===== config.mk =====
export PLATFORM = asap7
export DESIGN_NAME = spi_host_arbiter_flat
export DESIGN_NICKNAME = d
export VERILOG_FILES = /design/src/rtl/spi_host_arbiter_pkg.sv /design/src/rtl/spi_host_arbiter_if.sv /design/src/rtl/spi_host_arbiter_picker.sv /design/src/rtl/spi_host_arbiter.sv /design/src/flat_wrapper.sv
export SDC_FILE = /design/constraint.sdc
export NUM_CORES = 1
export LEC_CHECK = 0
export ABC_AREA = 1
export BUFFER_PORTS_ARGS = -buffer_cell BUFx2_ASAP7_75t_R
export CORE_UTILIZATION = 45
export CORNER = BC
export DETAILED_ROUTE_END_ITERATION = 10
export PLACE_DENSITY = 0.77
export SLEW_MARGIN = 20
export SYNTH_ARGS = -nofsm -noshare
export SYNTH_HDL_FRONTEND = slang
export SYNTH_HIERARCHICAL = 1
export SYNTH_MINIMUM_KEEP_SIZE = 0
export SYNTH_SLANG_ARGS = --single-unit
export TNS_END_PERCENT = 50

===== constraint.sdc =====
# times in ps, capacitances in fF
create_clock -name clk -period 440 [get_ports clk]
set_input_delay 22 -clock clk [delete_from_list [all_inputs] [get_ports clk]]
set_output_delay 22 -clock clk [all_outputs]
set_load 2 [all_outputs]

===== src/rtl/spi_host_arbiter_pkg.sv =====
// spi_arb_pkg: state encoding, width helper and default constants for spi_host_arbiter
package spi_arb_pkg;
    typedef enum logic [2:0] {
        IDLE      = 3'd0,
        START     = 3'd1,
        WAIT_DONE = 3'd2,
        WAIT_RX   = 3'd3,
        RELEASE   = 3'd4
    } state_e;
    localparam int DEFAULT_TIMEOUT_CYCLES = 1024;
    function automatic int ptr_w(input int n);
        return (n > 1) ? $clog2(n) : 1;
    endfunction
endpackage


===== src/rtl/spi_host_arbiter_if.sv =====
// spi_host_arbiter_if: client request/response bus plus SPI host handshake
interface spi_host_arbiter_if #(
    parameter int NUM_REQ    = 4,
    parameter int DATA_WIDTH = 8
);
    logic [NUM_REQ-1:0]            req;
    logic [NUM_REQ*DATA_WIDTH-1:0] req_data;
    logic [NUM_REQ-1:0]            grant;
    logic [NUM_REQ-1:0]            done;
    logic [DATA_WIDTH-1:0]         rsp_data;
    logic                          err;
    logic                          busy;
    logic [DATA_WIDTH-1:0]         host_tx_data;
    logic                          host_tx_start;
    logic                          host_tx_done;
    logic [DATA_WIDTH-1:0]         host_rx_data;
    logic                          host_rx_valid;
    modport master (
        input  req, req_data, host_tx_done, host_rx_data, host_rx_valid,
        output grant, done, rsp_data, err, busy, host_tx_data, host_tx_start
    );
    modport slave (
        output req, req_data, host_tx_done, host_rx_data, host_rx_valid,
        input  grant, done, rsp_data, err, busy, host_tx_data, host_tx_start
    );
endinterface


===== src/rtl/spi_host_arbiter_picker.sv =====
// spi_rr_picker: rotating-priority encoder; the first set req at or above ptr (wrapping) wins
module spi_rr_picker import spi_arb_pkg::*; #(
    parameter int NUM_REQ = 4,
    localparam int PTR_W  = ptr_w(NUM_REQ)
) (
    input  logic [NUM_REQ-1:0] req,
    input  logic [PTR_W-1:0]   ptr,
    output logic [PTR_W-1:0]   idx,
    output logic [NUM_REQ-1:0] onehot,
    output logic               any_req
);
    // scan from lowest priority to highest so the closest-to-ptr request overwrites last
    always_comb begin
        idx = '0;
        for (int k = NUM_REQ - 1; k >= 0; k--)
            idx = req[PTR_W'((int'(ptr) + k) % NUM_REQ)] ? PTR_W'((int'(ptr) + k) % NUM_REQ) : idx;
    end
    assign any_req = |req;
    assign onehot  = any_req ? NUM_REQ'(1) << idx : '0;
endmodule


===== src/rtl/spi_host_arbiter.sv =====
// spi_host_arbiter: round-robin sharing of one SPI host between NUM_REQ clients
// SPI_ARB_TIMEOUT_EN adds a watchdog forcing RELEASE with err after TIMEOUT_CYCLES
module spi_host_arbiter import spi_arb_pkg::*; #(
    parameter int NUM_REQ    = 4,
    parameter int DATA_WIDTH = 8
`ifdef SPI_ARB_TIMEOUT_EN
    , parameter int TIMEOUT_CYCLES = DEFAULT_TIMEOUT_CYCLES
`endif
) (
    input logic                clk,
    input logic                rst,
    spi_host_arbiter_if.master bus
);
    localparam int PTR_W = ptr_w(NUM_REQ);
    state_e                state_q, state_d;
    logic [NUM_REQ-1:0]    grant_q, grant_d, done_q, done_d, pick_oh;
    logic [DATA_WIDTH-1:0] tx_q, tx_d, rsp_q, rsp_d;
    logic [PTR_W-1:0]      ptr_q, ptr_d, win_q, win_d, pick_idx;
    logic                  pick_any;
    spi_rr_picker #(.NUM_REQ(NUM_REQ)) u_picker (
        .req     (bus.req),
        .ptr     (ptr_q),
        .idx     (pick_idx),
        .onehot  (pick_oh),
        .any_req (pick_any)
    );
`ifdef SPI_ARB_TIMEOUT_EN
    localparam int CW = $clog2(TIMEOUT_CYCLES) + 1;
    logic [CW-1:0] cnt_q, cnt_d;
    logic          err_q, err_d, waiting, expired;
    assign waiting = (state_q == WAIT_DONE) || (state_q == WAIT_RX);
    assign expired = waiting && (cnt_q + 1'b1 == CW'(TIMEOUT_CYCLES));
    always_comb begin
        cnt_d = waiting ? cnt_q + 1'b1 : '0;
        err_d = expired;
    end
    always_ff @(posedge clk) begin
        if (rst) begin
            cnt_q <= '0;
            err_q <= 1'b0;
        end else begin
            cnt_q <= cnt_d;
            err_q <= err_d;
        end
    end
    assign bus.err = err_q;
`else
    assign bus.err = 1'b0;
`endif
    always_comb begin
        state_d = state_q;
        grant_d = grant_q;
        tx_d    = tx_q;
        rsp_d   = rsp_q;
        done_d  = '0;
        win_d   = win_q;
        ptr_d   = ptr_q;
        case (state_q)
            IDLE: if (pick_any) begin
                state_d = START;
                grant_d = pick_oh;
                win_d   = pick_idx;
                tx_d    = bus.req_data[int'(pick_idx)*DATA_WIDTH +: DATA_WIDTH];
            end
            START:     state_d = WAIT_DONE;
            WAIT_DONE: state_d = bus.host_tx_done ? WAIT_RX : WAIT_DONE;
            WAIT_RX: if (bus.host_rx_valid) begin
                state_d = RELEASE;
                rsp_d   = bus.host_rx_data;
                done_d  = grant_q;
            end
            RELEASE: begin
                state_d = IDLE;
                grant_d = '0;
                ptr_d   = (win_q == PTR_W'(NUM_REQ - 1)) ? '0 : win_q + 1'b1;
            end
            default: state_d = IDLE;
        endcase
`ifdef SPI_ARB_TIMEOUT_EN
        if (expired) begin
            state_d = RELEASE;
            rsp_d   = '0;
            done_d  = grant_q;
        end
`endif
    end
    always_ff @(posedge clk) begin
        if (rst) begin
            state_q <= IDLE;
            grant_q <= '0;
            done_q  <= '0;
            tx_q    <= '0;
            rsp_q   <= '0;
            win_q   <= '0;
            ptr_q   <= '0;
        end else begin
            state_q <= state_d;
            grant_q <= grant_d;
            done_q  <= done_d;
            tx_q    <= tx_d;
            rsp_q   <= rsp_d;
            win_q   <= win_d;
            ptr_q   <= ptr_d;
        end
    end
    assign bus.grant         = grant_q;
    assign bus.done          = done_q;
    assign bus.rsp_data      = rsp_q;
    assign bus.host_tx_data  = tx_q;
    assign bus.host_tx_start = (state_q == START);
    assign bus.busy          = (state_q != IDLE);
endmodule


===== src/flat_wrapper.sv =====
// flat-port wrapper written by rule: the top's interface ports become plain ports
module spi_host_arbiter_flat import spi_arb_pkg::*;
#(
    parameter int NUM_REQ    = 4,
    parameter int DATA_WIDTH = 8

)
  (clk, rst, bus_req, bus_req_data, bus_host_tx_done, bus_host_rx_data, bus_host_rx_valid, bus_grant, bus_done, bus_rsp_data, bus_err, bus_busy, bus_host_tx_data, bus_host_tx_start);
  spi_host_arbiter_if #(.NUM_REQ(NUM_REQ), .DATA_WIDTH(DATA_WIDTH)) bus_i ();
  input logic clk;
  input logic rst;
  input wire logic [$bits(bus_i.req)-1:0] bus_req;
  input wire logic [$bits(bus_i.req_data)-1:0] bus_req_data;
  input wire logic [$bits(bus_i.host_tx_done)-1:0] bus_host_tx_done;
  input wire logic [$bits(bus_i.host_rx_data)-1:0] bus_host_rx_data;
  input wire logic [$bits(bus_i.host_rx_valid)-1:0] bus_host_rx_valid;
  output wire logic [$bits(bus_i.grant)-1:0] bus_grant;
  output wire logic [$bits(bus_i.done)-1:0] bus_done;
  output wire logic [$bits(bus_i.rsp_data)-1:0] bus_rsp_data;
  output wire logic [$bits(bus_i.err)-1:0] bus_err;
  output wire logic [$bits(bus_i.busy)-1:0] bus_busy;
  output wire logic [$bits(bus_i.host_tx_data)-1:0] bus_host_tx_data;
  output wire logic [$bits(bus_i.host_tx_start)-1:0] bus_host_tx_start;
  assign bus_i.req = bus_req;
  assign bus_i.req_data = bus_req_data;
  assign bus_i.host_tx_done = bus_host_tx_done;
  assign bus_i.host_rx_data = bus_host_rx_data;
  assign bus_i.host_rx_valid = bus_host_rx_valid;
  assign bus_grant = bus_i.grant;
  assign bus_done = bus_i.done;
  assign bus_rsp_data = bus_i.rsp_data;
  assign bus_err = bus_i.err;
  assign bus_busy = bus_i.busy;
  assign bus_host_tx_data = bus_i.host_tx_data;
  assign bus_host_tx_start = bus_i.host_tx_start;
  spi_host_arbiter #(.NUM_REQ(NUM_REQ), .DATA_WIDTH(DATA_WIDTH)) u_core (.clk(clk), .rst(rst), .bus(bus_i));
endmodule

Word-level counts from Yosys, hierarchy flattened --
Index checks and enable logic that the tools add are counted.
Storage, ports and cells: flip-flop bits (word level) 31, word-level logic and storage cells 58
Cells by class: add/subtract/negate cells 4, magnitude comparators 4, eq/ne operators 7, shifts and indexed selects 2, muxes and demuxes 23, bitwise logic cells 2, reduce and logical (&&, ||, !) cells 9
Operators by type and width (count):
- 32-bit by 6-bit variable part select with 8-bit output | 1
- 2-bit by 4-bit less-than comparator with 1-bit output, second input constant | 4
- 3-bit case mux with 4 select lines | 1
- 2-bit two-way mux | 5
- 1-bit two-way mux | 9
- 1-bit binary-select mux with 2-bit select | 4
- 4-bit case mux with 2 select lines | 1
- 2-bit AND reduction | 4
- 3-bit by 2-bit equality test with 1-bit output, second input constant | 2
- 3-bit two-way mux | 2
- 2-bit by 1-bit adder with 2-bit output, second input constant | 2
- 2-bit adder, second input constant | 2
- 4-bit two-way mux | 1
- 2-bit inequality test, second input constant | 2
- 4-bit OR reduction | 1
- 1-bit by 2-bit left shift with 4-bit output, first input constant | 1
- 3-bit by 1-bit equality test with 1-bit output, second input constant | 1
- 3-bit equality test, second input constant | 1
- 3-bit zero test | 1
- 3-bit nonzero test | 1
- 3-bit OR reduction | 1
- 2-bit equality test, second input constant | 1
- 1-bit NOT | 2
- 2-bit nonzero test | 1

Depth between registers and ports, before layout --
Gate-level depths: netlist (run 1).
word-level depth 11, depth in mapped cells 16, gate-level depth less buffers 14

Cells and area by module --
Netlist (run 1), hierarchy kept.
Modules (own cells, without submodules):
- spi_host_arbiter | times used 1, cells an instance 223, area an instance 26.929 µm²
- spi_rr_picker | times used 1, cells an instance 62, area an instance 6.386 µm²

Worst setup path before layout (run 1) --
OpenSTA, ideal clock, no wires.
path type register -> register, from register u_core.ptr_q[0], to register u_core.tx_q[0] (netlist: u_core/bus.host_tx_data[0]), library setup time 13.9 ps, arrival 245.9 ps, data required time 426.1 ps, path slack 180.3 ps, stages on the path, launching flop included 16, path buffers 3, period minus slack after synthesis 259.7 ps, path through DFFHQNx1 > INVx1 > BUFx12f > XOR2x1 > OAI21x1 > NAND2x1 > OAI21x1 > NOR2x2 > NOR2x2 > BUFx6f > INVx4 > BUFx3 > NOR2x1 > NOR2x1 > OAI21x1 > AOI21x1
Between the ends: cells in the longest elaborated chain, start to end 9
Ends and longest elaborated chain:
- start: declaration | line spi_host_arbiter.sv:18 | logic [PTR_W-1:0] ptr_q, ptr_d, win_q, win_d, pick_idx;
- start signal: assignment | line spi_host_arbiter.sv:103 | ptr_q <= ptr_d;
- 2-bit adder | line spi_host_arbiter_picker.sv:16 | idx = req[PTR_W'((int'(ptr) + k) % NUM_REQ)] ? PTR_W'((int'(ptr) + k) % NUM_REQ) : idx;
- 1-bit binary-select mux with 2-bit select | line spi_host_arbiter_picker.sv:16
- 1-bit two-way mux (implied by the code) (2 in a row) | line spi_host_arbiter_picker.sv:16
- 2-bit two-way mux (3 in a row) | line spi_host_arbiter_picker.sv:16
- 2-bit two-way mux * | line spi_host_arbiter_picker.sv:16
- via u_core.pick_idx[0] | line spi_host_arbiter.sv:18
- 32-bit by 6-bit variable part select with 8-bit output * | line spi_host_arbiter.sv:63 | tx_d = bus.req_data[int'(pick_idx)*DATA_WIDTH +: DATA_WIDTH];
- end signal: assignment | line spi_host_arbiter.sv:100 | tx_q <= tx_d;
- end: declaration | line spi_host_arbiter.sv:17 | logic [DATA_WIDTH-1:0] tx_q, tx_d, rsp_q, rsp_d;
The timed path passes the listed nets; every way through them passes the cells marked *. The select of a mux whose other input is x is not followed. A chain may end at the register's enable or synchronous reset.

Worst setup path in the final report (run 1) --
from register u_core.ptr_q[0], to register u_core.tx_q[3] (netlist: u_core/bus.host_tx_data[3])
Same word-level chain as after synthesis.

==> results of run 1 <==
==> worst max-delay path: stages, from the launching register on <==
cell,delay [ps]
DFFHQNx1,38
INVx1,49
INVx3,26
NAND2x2,11
AOI21x1,16
INVx1,11
NAND2x1,12
NAND2x1,8
AOI21x1,16
NOR2x2,46
INVx4,36
NOR2x1,15
NOR2x1,11
OAI21x1,9
AOI21x1,11
==> routing by layer <==
metal / GRT usage / routed length [µm]
M6: 0 / 0
M7: 0 / 0
M5: 0.02152 / 25
M3: 0.1323 / 269
M2: 0.1432 / 225
M4: 0.03520 / 61
==> worst paths after layout <==
check	end	slack [ps]	depth (start not counted)
worst max-delay path	u_core/bus.host_tx_data[3]	102	14
worst min-delay path	u_core/bus.rsp_data[0]	11	4
worst max register to register	u_core/bus.host_tx_data[3]	102	14
worst min register to register	u_core/bus.done[2]	43	2
==> final cells by class <==
| cell class | instances | area, µm² | area share |
|---|---|---|---|
| clock buffer | 8 | 0.7436 | 0.01855 |
| inverter | 51 | 2.391 | 0.05966 |
| multi-input combinational | 187 | 20.08 | 0.5009 |
| sequential | 31 | 9.040 | 0.2255 |
| tap | 62 | 1.808 | 0.04511 |
| tie | 1 | 0.04374 | 0.001091 |
| timing repair buffer | 82 | 5.978 | 0.1491 |
==> sequential cells by signal, summed over array words and instances (netlist names) <==
name / cells
u_core/ptr_q: 2
u_core/bus.done: 4
u_core/state_q: 3
u_core/bus.grant: 4
u_core/win_q: 2
u_core/bus.host_tx_data: 8
u_core/bus.rsp_data: 8
==> report_power, final <==
group	switching (W)	internal [W]	total, W
Clock	0.0000352	0.0000363	0.0000715
Combinational	0.0000802	0.0000485	0.000129
Sequential	0.00000598	0.000122	0.000128
==> layout by cell type (no fill, tap or decap), drive strengths merged <==
master,Yosys,routed
OAI21,38,38
AO21,12,12
XOR2,2,2
AND3,6,6
DFFHQN,31,31
NOR3,2,2
TIELO,1,1
INV,51,51
XNOR2,1,1
AOI21,31,31
NOR2,51,51
BUF,15,90
AND2,6,6
NAND3,2,2
NAND2,33,33
OA21,2,2
AND4,1,1
==> repair_timing <==
item | 4_1_cts | 5_1_grt
resized for setup | 0 | 0
hold endpoints to repair | 9 | 0
hold buffers | 9 | 0
setup buffers | 0 | 0
==> cells by family after synthesis <==
kind of cell / synth area share
xor+xnor: 0.01488
flops: 0.2713
simple gates: 0.3085
other cells: 0.001313
buf+inv: 0.1247
compound gates: 0.2792
==> through the flow <==
step	setup slack [ps]	hold slack, ps	area (µm²)
after floorplan	180.3	26.67	33.32
after global placement	113.3	39.85	38.68
after detailed placement	108.0	40.21	38.68
after CTS	103.6	10.28	40.08
after global routing	83.50	8.988	40.08
final	102.5	10.63	40.08
==> impl_metrics.ini, run 1 <==
[run_status]
status = finished clean

[layout]
layout.cells.non_filler = 422
n_antenna_cell = 0
fill_cells = 418
final_util = 0.5612
drive_gt1_frac = 0.3417
nNetsFinal = 407
area_growth_syn_to_layout_pct = 20.31

[synth]
synth_ff_type = DFFHQNx1
syn-cell-area_um2 = 33.32
synth_seq_cells = 31
ys_types = 29
synthTopCellsByCount = NOR2x1 (45), INVx1 (43), OAI21x1 (38)
synth.most_common_cell = NOR2x1
async_flop_share = 0
yosysWarnings = 34
ys_seq_area_frac = 0.2713
yosys.area.top_type = DFFHQNx1
avgSynthCellArea_um2 = 0.1169
syn-instance-count = 285
synth_top_area_share = 0.2713
synthTopCellsByArea = DFFHQNx1 (27%), OAI21x1 (13%), NOR2x1 (12%), AOI21x1 (11%), NAND2x1 (6.8%)
syn_nets = 333

[sta]
timing_max_transition_violations_final = 0
period_share = 0.7672
rsz0062_at_grt = false
setup_viol = 0
finalHoldViolCount = 0
tightest_slew_ps = 125.8
maxSlewHeadroom = 0.6068
clock.fmax_mhz = 2963
fin_skew_ps = 2.651
final.min_clock_period_ps = 337.6
finalSetupTns_ps = 0

[pwr]
power_w = 0.0003285
leakagePower_nw = 23.55
power_density_mw_per_mm2 = 8196
ir_drop_v = 0.001751

[worst_setup_path]
endpoint_kind = flop
critical_path_class = reg -> reg
crit_fanout = 20
cp_data_arrival_time_ps = 362
setup.worst_path.start_class = flop
crit_start = u_core/ptr_q[0]
rr_startpoint = u_core/ptr_q[0]
required_ps = 464

[routing]
vias = 2298
drtIter0Drc = 27
ant_nets = 0
vias_per_cell = 5.445
drc = 0
wl_per_cell_um = 1.377
wirelength_um = 581
first_pass_iters = 3

[grt]
grt-ovfl-total = 0
track_usage = 0.06797
grt_pass1_wl_mm = 1.003
grt_pass1_vias = 2369
grt_max_degree = 26

[place]
dpl.cell_count = 405
hpwl_um = 480
io_buffers = 73
routabilityCongestion = 0.5116

[die]
start_util = 0.4665
rows = 31
io_pins = 75
dieArea_um2 = 112.4
fp.dieW_um = 10.60
core_area_um2 = 71.41
die_h_um = 10.60

[flow_run]
cap_violations = 0

[clock_tree]
cts_tree = done
clk_latency_ps = 37
clk_pin_slew_ps = 21
root_buffer = BUFx2
h-tree-depth = 2
cts_sinks = 31
cts_made_buffers = 5
cts_max_path_buffers = 2

[hold_path]
hold_class = in -> reg
min_from = bus_host_rx_data[0]
No activity file was read; power rests on OpenSTA's default activity.
==> run 2, diff against run 1 <==
--- a/config.mk
+++ b/config.mk
@@ -5,12 +5,12 @@
 export SDC_FILE = /design/constraint.sdc
 export NUM_CORES = 1
 export LEC_CHECK = 0
-export ABC_AREA = 1
+export ABC_AREA = 0
 export BUFFER_PORTS_ARGS = -buffer_cell BUFx2_ASAP7_75t_R
 export CORE_UTILIZATION = 45
 export CORNER = BC
 export DETAILED_ROUTE_END_ITERATION = 10
-export PLACE_DENSITY = 0.77
+export PLACE_DENSITY = 0.83
 export SLEW_MARGIN = 20
 export SYNTH_ARGS = -nofsm -noshare
 export SYNTH_HDL_FRONTEND = slang
==> constraint.sdc (replaced) <==
# times in ps, capacitances in fF
create_clock -name clk -period 290 [get_ports clk]
set_input_delay 14.5 -clock clk [delete_from_list [all_inputs] [get_ports clk]]
set_output_delay 14.5 -clock clk [all_outputs]
set_load 2 [all_outputs]
==> run 2 against run 1 <==
  * Setup slack lost 64 ps
  * Critical path type unchanged
  * Global-route usage grew 0.21 points
  * Critical endpoint is now u_core/bus.host_tx_data[2]
  * Clock-buffer cell count shrank 1
  * Via count shrank 8.4%
  * Synthesized cell count shrank 18%
==> impl_metrics.ini, run 2 <==
[sta]
setup_viol = 0
tightest_slew_ps = 97.51
timing_max_transition_violations_final = 0
finalSetupTns_ps = 0
period_share = 0.8658
finalHoldViolCount = 0
fin_skew_ps = 3.342
rsz0062_at_grt = false
maxSlewHeadroom = 0.6953
clock.fmax_mhz = 3983
final.min_clock_period_ps = 251.1
whs_ps = 4.501

[pwr]
internal_power_w = 0.0002969
power_density_mw_per_mm2 = 12650
pwr-share-comb = 0.283
ir_drop_v = 0.002881
p_clk_frac = 0.268
power_w = 0.0004209
sequentialPowerShare = 0.449
power.switching_w = 0.0001240
leakagePower_nw = 19.60
power_switching_share = 0.2947

[synth]
ys_types = 30
synth.most_common_cell = INVx1
yosysWarnings = 34
avgSynthCellArea_um2 = 0.1120
synthTopCellsByArea = DFFHQNx1 (34%), OA211x2 (10%), INVx1 (8.5%), NAND2x1 (8.3%), AO21x1 (8.0%)
synth_ff_type = DFFHQNx1
async_flop_share = 0
synthTopCellsByCount = INVx1 (51), DFFHQNx1 (31), NAND2x1 (25)
synth_top_area_share = 0.3448
syn-cell-area_um2 = 26.22
synth_seq_cells = 31
syn-instance-count = 234
yosys.area.top_type = DFFHQNx1
ys_seq_area_frac = 0.3448
syn_nets = 282

[layout]
area_growth_syn_to_layout_pct = 26.97
layout.cells.non_filler = 366
drive_gt1_frac = 0.4199
layout_commonest_cell = BUFx2
final_util = 0.6040
nNetsFinal = 359
n_antenna_cell = 0
final_cell_mix = BUFx2 (87), INVx1 (51), DFFHQNx1 (31)

[place]
routabilityCongestion = 0.5234
dpl.cell_count = 349
io_buffers = 73
hpwl_um = 398.4

[routing]
wl_per_cell_um = 1.374
vias = 2105
ant_nets = 0
first_pass_iters = 3
vias_per_cell = 5.751
m3_length_um = 210
drtIter0Drc = 87
drc = 0
dr_wl_m4_um = 67
wirelength_um = 503
wirelength_m2_um = 192

[flow_run]
cap_violations = 0

[clock_tree]
ctsResizeCount = 0
clk_latency_ps = 37
h-tree-depth = 2
clk_pin_slew_ps = 23
cts_tree = done
root_buffer = BUFx2
cts_made_buffers = 5
cts_setup_buffers = 0
cts_max_path_buffers = 2
cts_sinks = 31

[die]
dieArea_um2 = 92.78
die_h_um = 9.632
rows = 27
fp.dieW_um = 9.632
io_pins = 75
core_area_um2 = 55.11
start_util = 0.4757

[hold_path]
min_from = rst
hold_class = in -> reg
hold_path_end = u_core/bus.host_tx_data[0]
hold_depth = 3

[worst_setup_path]
cp_top_family = compound AO/OA/AOI/OAI gates
crit_path_max_incr_delay_ps = 43
slowest_stage = DFFHQNx1
reg2reg_depth = 10
cp_data_arrival_time_ps = 277
rr_startpoint = u_core/ptr_q[0]
required_ps = 315
reg2reg_slack_ps = 39
crit_buf_inv = 3
cp_cell_sequence = INVx1, INVx4, OR3x1, OA211x2, AOI21x1, BUFx6f, NAND2x1, OA211x2, AO21x1, OAI21x1
critical_path_class = reg -> reg
critPathMostFrequentCell = OA211x2
endpoint_kind = flop
setup.worst_path.start_class = flop
crit_fanout = 33
r2r-end = u_core/bus.host_tx_data[2]

[grt]
track_usage = 0.07008
grt_pass1_vias = 1978
grt_pass1_wl_um = 832
grt-ovfl-total = 0
grt_max_degree = 34

[run_status]
status = finished clean
run 2: power groups by stage:
| stage | Clock [W] | Sequential, W | Combinational [W] |
|---|---|---|---|
| after floorplan | 0 | 0.000194 | 0.0000886 |
| after global placement | 0 | 0.000196 | 0.000115 |
| after detailed placement | 0 | 0.000196 | 0.000117 |
| after CTS | 0.000115 | 0.000189 | 0.000120 |
| after global routing | 0.000120 | 0.000190 | 0.000125 |
| final | 0.000113 | 0.000189 | 0.000119 |
run 2: per-stage QoR:
step,setup slack (ps),area [µm²]
2_1_floorplan,52.99,26.21
3_3_place_gp,48.68,31.84
3_5_place_dp,45.20,31.84
4_1_cts,41.40,33.29
5_1_grt,30.68,33.29
6_report,38.91,33.29
run 2: worst register-to-register path: cells and delay by family (launching register included):
family                 cells  stage delay [ps]
AO/OA/AOI/OAI              5               92
buffers and inverters      3               62
flip-flops                 1               43
AND/OR/NAND/NOR            2               43
run 2: timing repair:
item                       CTS  global route
hold buffers                 9             0
hold endpoints to repair     9             0
setup endpoints to repair    0             0
run 2: layout make-up:
| type | count | area (µm²) |
|---|---|---|
| fillers | 316 | 21.83 |
| multi-input cells | 133 | 13.15 |
| flip-flops and latches | 31 | 9.040 |
| repair buffers | 83 | 6.124 |
| inverters | 56 | 2.566 |
| well taps | 54 | 1.575 |
| clock buffers | 7 | 0.7144 |
| clock inverters | 1 | 0.07290 |
| tie cells | 1 | 0.04374 |
run 2: metal layers:
layer  GRT usage  up-vias  part of all wire
M1             -      908                 -
M2        0.1464     1028              0.38
M3        0.1236      135              0.42
M4       0.04078       34              0.13
M5       0.03595        0             0.066
M6             0        0                 0
M7             0        -                 0
run 2: worst max path at each step:
stage | startpoint | to | slack (ps) | cells past startpoint
after global routing | u_core/ptr_q[1] | u_core/bus.host_tx_data[7] | 31 | 9
after floorplan | u_core/ptr_q[0] | u_core/bus.host_tx_data[2] | 53 | 11
after detailed placement | u_core/ptr_q[1] | u_core/bus.host_tx_data[7] | 45 | 9
after CTS | u_core/ptr_q[1] | u_core/bus.host_tx_data[0] | 41 | 9
final | u_core/ptr_q[0] | u_core/bus.host_tx_data[2] | 39 | 10
after global placement | u_core/ptr_q[1] | u_core/bus.host_tx_data[7] | 49 | 9
run 2: kinds of logic (layout without fill, tap and decap cells):
family / Yosys count / count (layout) / share of synthesized area
other cells: 1 / 1 / 0.001669
buf+inv: 69 / 147 / 0.1518
xor+xnor: 1 / 1 / 0.006118
flops: 31 / 31 / 0.3448
simple gates: 64 / 64 / 0.2202
compound gates: 68 / 68 / 0.2753
==> run 3, diff against run 2 <==
--- a/config.mk
+++ b/config.mk
@@ -11,6 +11,7 @@
 export CORNER = BC
 export DETAILED_ROUTE_END_ITERATION = 10
 export PLACE_DENSITY = 0.83
+export RECOVER_POWER = 100
 export SLEW_MARGIN = 20
 export SYNTH_ARGS = -nofsm -noshare
 export SYNTH_HDL_FRONTEND = slang
==> run 3 against run 2 <==
  * Utilization about the same
  * Largest cell class unchanged
  * First-iteration DRC count is the same
  * Critical endpoint unchanged
  * Worst hold slack is the same
  * Clock skew unchanged
==> impl_metrics.ini, run 3 (synthesized netlist as in run 2, its figures left out) <==
[pwr]
pwr-share-comb = 0.282
power_w = 0.0004206
leakagePower_nw = 19.56
p_clk_frac = 0.268
internal_power_w = 0.0002966
power_switching_share = 0.2949
power_density_mw_per_mm2 = 12640
power.switching_w = 0.0001240
ir_drop_v = 0.002881
sequentialPowerShare = 0.450

[clock_tree]
root_buffer = BUFx2
cts_sinks = 31
cts_max_path_buffers = 2
clk_latency_ps = 37
clk_pin_slew_ps = 23
cts_made_buffers = 5
cts_setup_buffers = 0
h-tree-depth = 2
cts_tree = done

[layout]
register_area_um2 = 9.040
area_growth_syn_to_layout_pct = 26.92
multi_input_area_um2 = 13.14
layout_commonest_cell = BUFx2
drive_gt1_frac = 0.4167
final_util = 0.6037
final_cell_mix = BUFx2 (87), INVx1 (51), DFFHQNx1 (31)
design_area_um2 = 33.27
nNetsFinal = 359
n_antenna_cell = 0
fill_cells = 315

[grt]
grt_pass1_wl_um = 832
track_usage = 0.07008
grt-ovfl-total = 0
grt_max_degree = 34
grt_pass1_vias = 1978

[routing]
wirelength_m2_um = 192
wl_per_cell_um = 1.374
ant_nets = 0
first_pass_iters = 3
drtIter0Drc = 87
vias = 2105
vias_per_cell = 5.751
top_layer = M5
wirelength_um = 503
dr_wl_m4_um = 67
m3_length_um = 210
drc = 0

[sta]
setup_viol = 0
final.min_clock_period_ps = 251.1
tightest_slew_ps = 97.51
layout_setup_ws_ps = 38.91
timing_max_transition_violations_final = 0
clock.fmax_mhz = 3983
period_share = 0.8658
finalHoldViolCount = 0
rsz0062_at_grt = false
maxSlewHeadroom = 0.6953
finalSetupTns_ps = 0
fin_skew_ps = 3.342

[die]
fp.dieW_um = 9.632
core_area_um2 = 55.11
rows = 27
dieArea_um2 = 92.78
io_pins = 75
die_h_um = 9.632
start_util = 0.4757

[place]
place_ws_ps = 45.20
hpwl_um = 398.4
io_buffers = 73
place_area_um2 = 31.84
routabilityCongestion = 0.5234

[hold_path]
hold_depth = 3
hold_class = in -> reg

[worst_setup_path]
slowest_stage = DFFHQNx1
reg2reg_depth = 10
endpoint_kind = flop
setup.worst_path.start_class = flop
crit_path_max_incr_delay_ps = 43
crit_fanout = 33
critical_path_class = reg -> reg
cp_data_arrival_time_ps = 277
critPathMostFrequentCell = OA211x2
cp_cell_sequence = INVx1, INVx4, OR3x1, OA211x2, AOI21x1, BUFx6f, NAND2x1, OA211x2, AO21x1, OAI21x1
required_ps = 315

[run_status]
status = finished clean

[flow_run]
cap_violations = 0
==> run 3: changes by cell type in the layout (fill, tap and decap cells not counted) <==
| cell | delta |
|---|---|
| AND3x1 | +1 |
| AND3x2 | -1 |
==> run 3: cell type report <==
| type | instances | share of cell area |
|---|---|---|
| inverters | 56 | 0.07713 |
| multi-input cells | 133 | 0.3948 |
| clock inverters | 1 | 0.002191 |
| flip-flops and latches | 31 | 0.2717 |
| repair buffers | 83 | 0.1840 |
| clock buffers | 7 | 0.02147 |
| tie cells | 1 | 0.001315 |
| well taps | 54 | 0.04733 |
==> run 3: worst max-delay path, delay by kind of cell, from the launching register on <==
kind,cells,cell delay [ps]
DFF,1,43
buffers and inverters,3,60
and+or+nand+nor,2,30
AOI/OAI and AO/OA,5,91
==> run 3: metal layers <==
layer	global-route usage	vias up
M6	0	0
M5	0.03595	0
M7	0	-
M1	-	908
M3	0.1236	135
M2	0.1464	1028
M4	0.04078	34
==> run 3: repair_timing <==
item | 4_1_cts | 5_1_grt
resized for setup | 0 | 0
endpoints found under the hold margin | 9 | 0
hold buffers | 9 | 0
==> run 3: worst paths after layout <==
kind | from | to | slack, ps
min reg2reg | u_core/bus.grant[3] | u_core/bus.done[3] | 35
min | rst | u_core/bus.host_tx_data[0] | 5
max | u_core/ptr_q[0] | u_core/bus.host_tx_data[2] | 39
max reg2reg | u_core/ptr_q[0] | u_core/bus.host_tx_data[2] | 39
==> run 3: through the flow <==
step / hold WS, ps / std cells
2_1_floorplan: 20.39 / 234
3_3_place_gp: 34.26 / 349
3_5_place_dp: 34.81 / 349
4_1_cts: 3.379 / 366
5_1_grt: 1.881 / 366
6_report: 4.501 / 366
==> run 3: power groups by stage <==
| stage | Combinational [W] | Sequential [W] | Clock, W |
|---|---|---|---|
| 3_3_place_gp | 0.000115 | 0.000196 | 0 |
| 4_1_cts | 0.000120 | 0.000189 | 0.000115 |
| 6_report | 0.000119 | 0.000189 | 0.000113 |
| 5_1_grt | 0.000124 | 0.000190 | 0.000120 |
| 2_1_floorplan | 0.0000886 | 0.000194 | 0 |
| 3_5_place_dp | 0.000117 | 0.000196 | 0 |
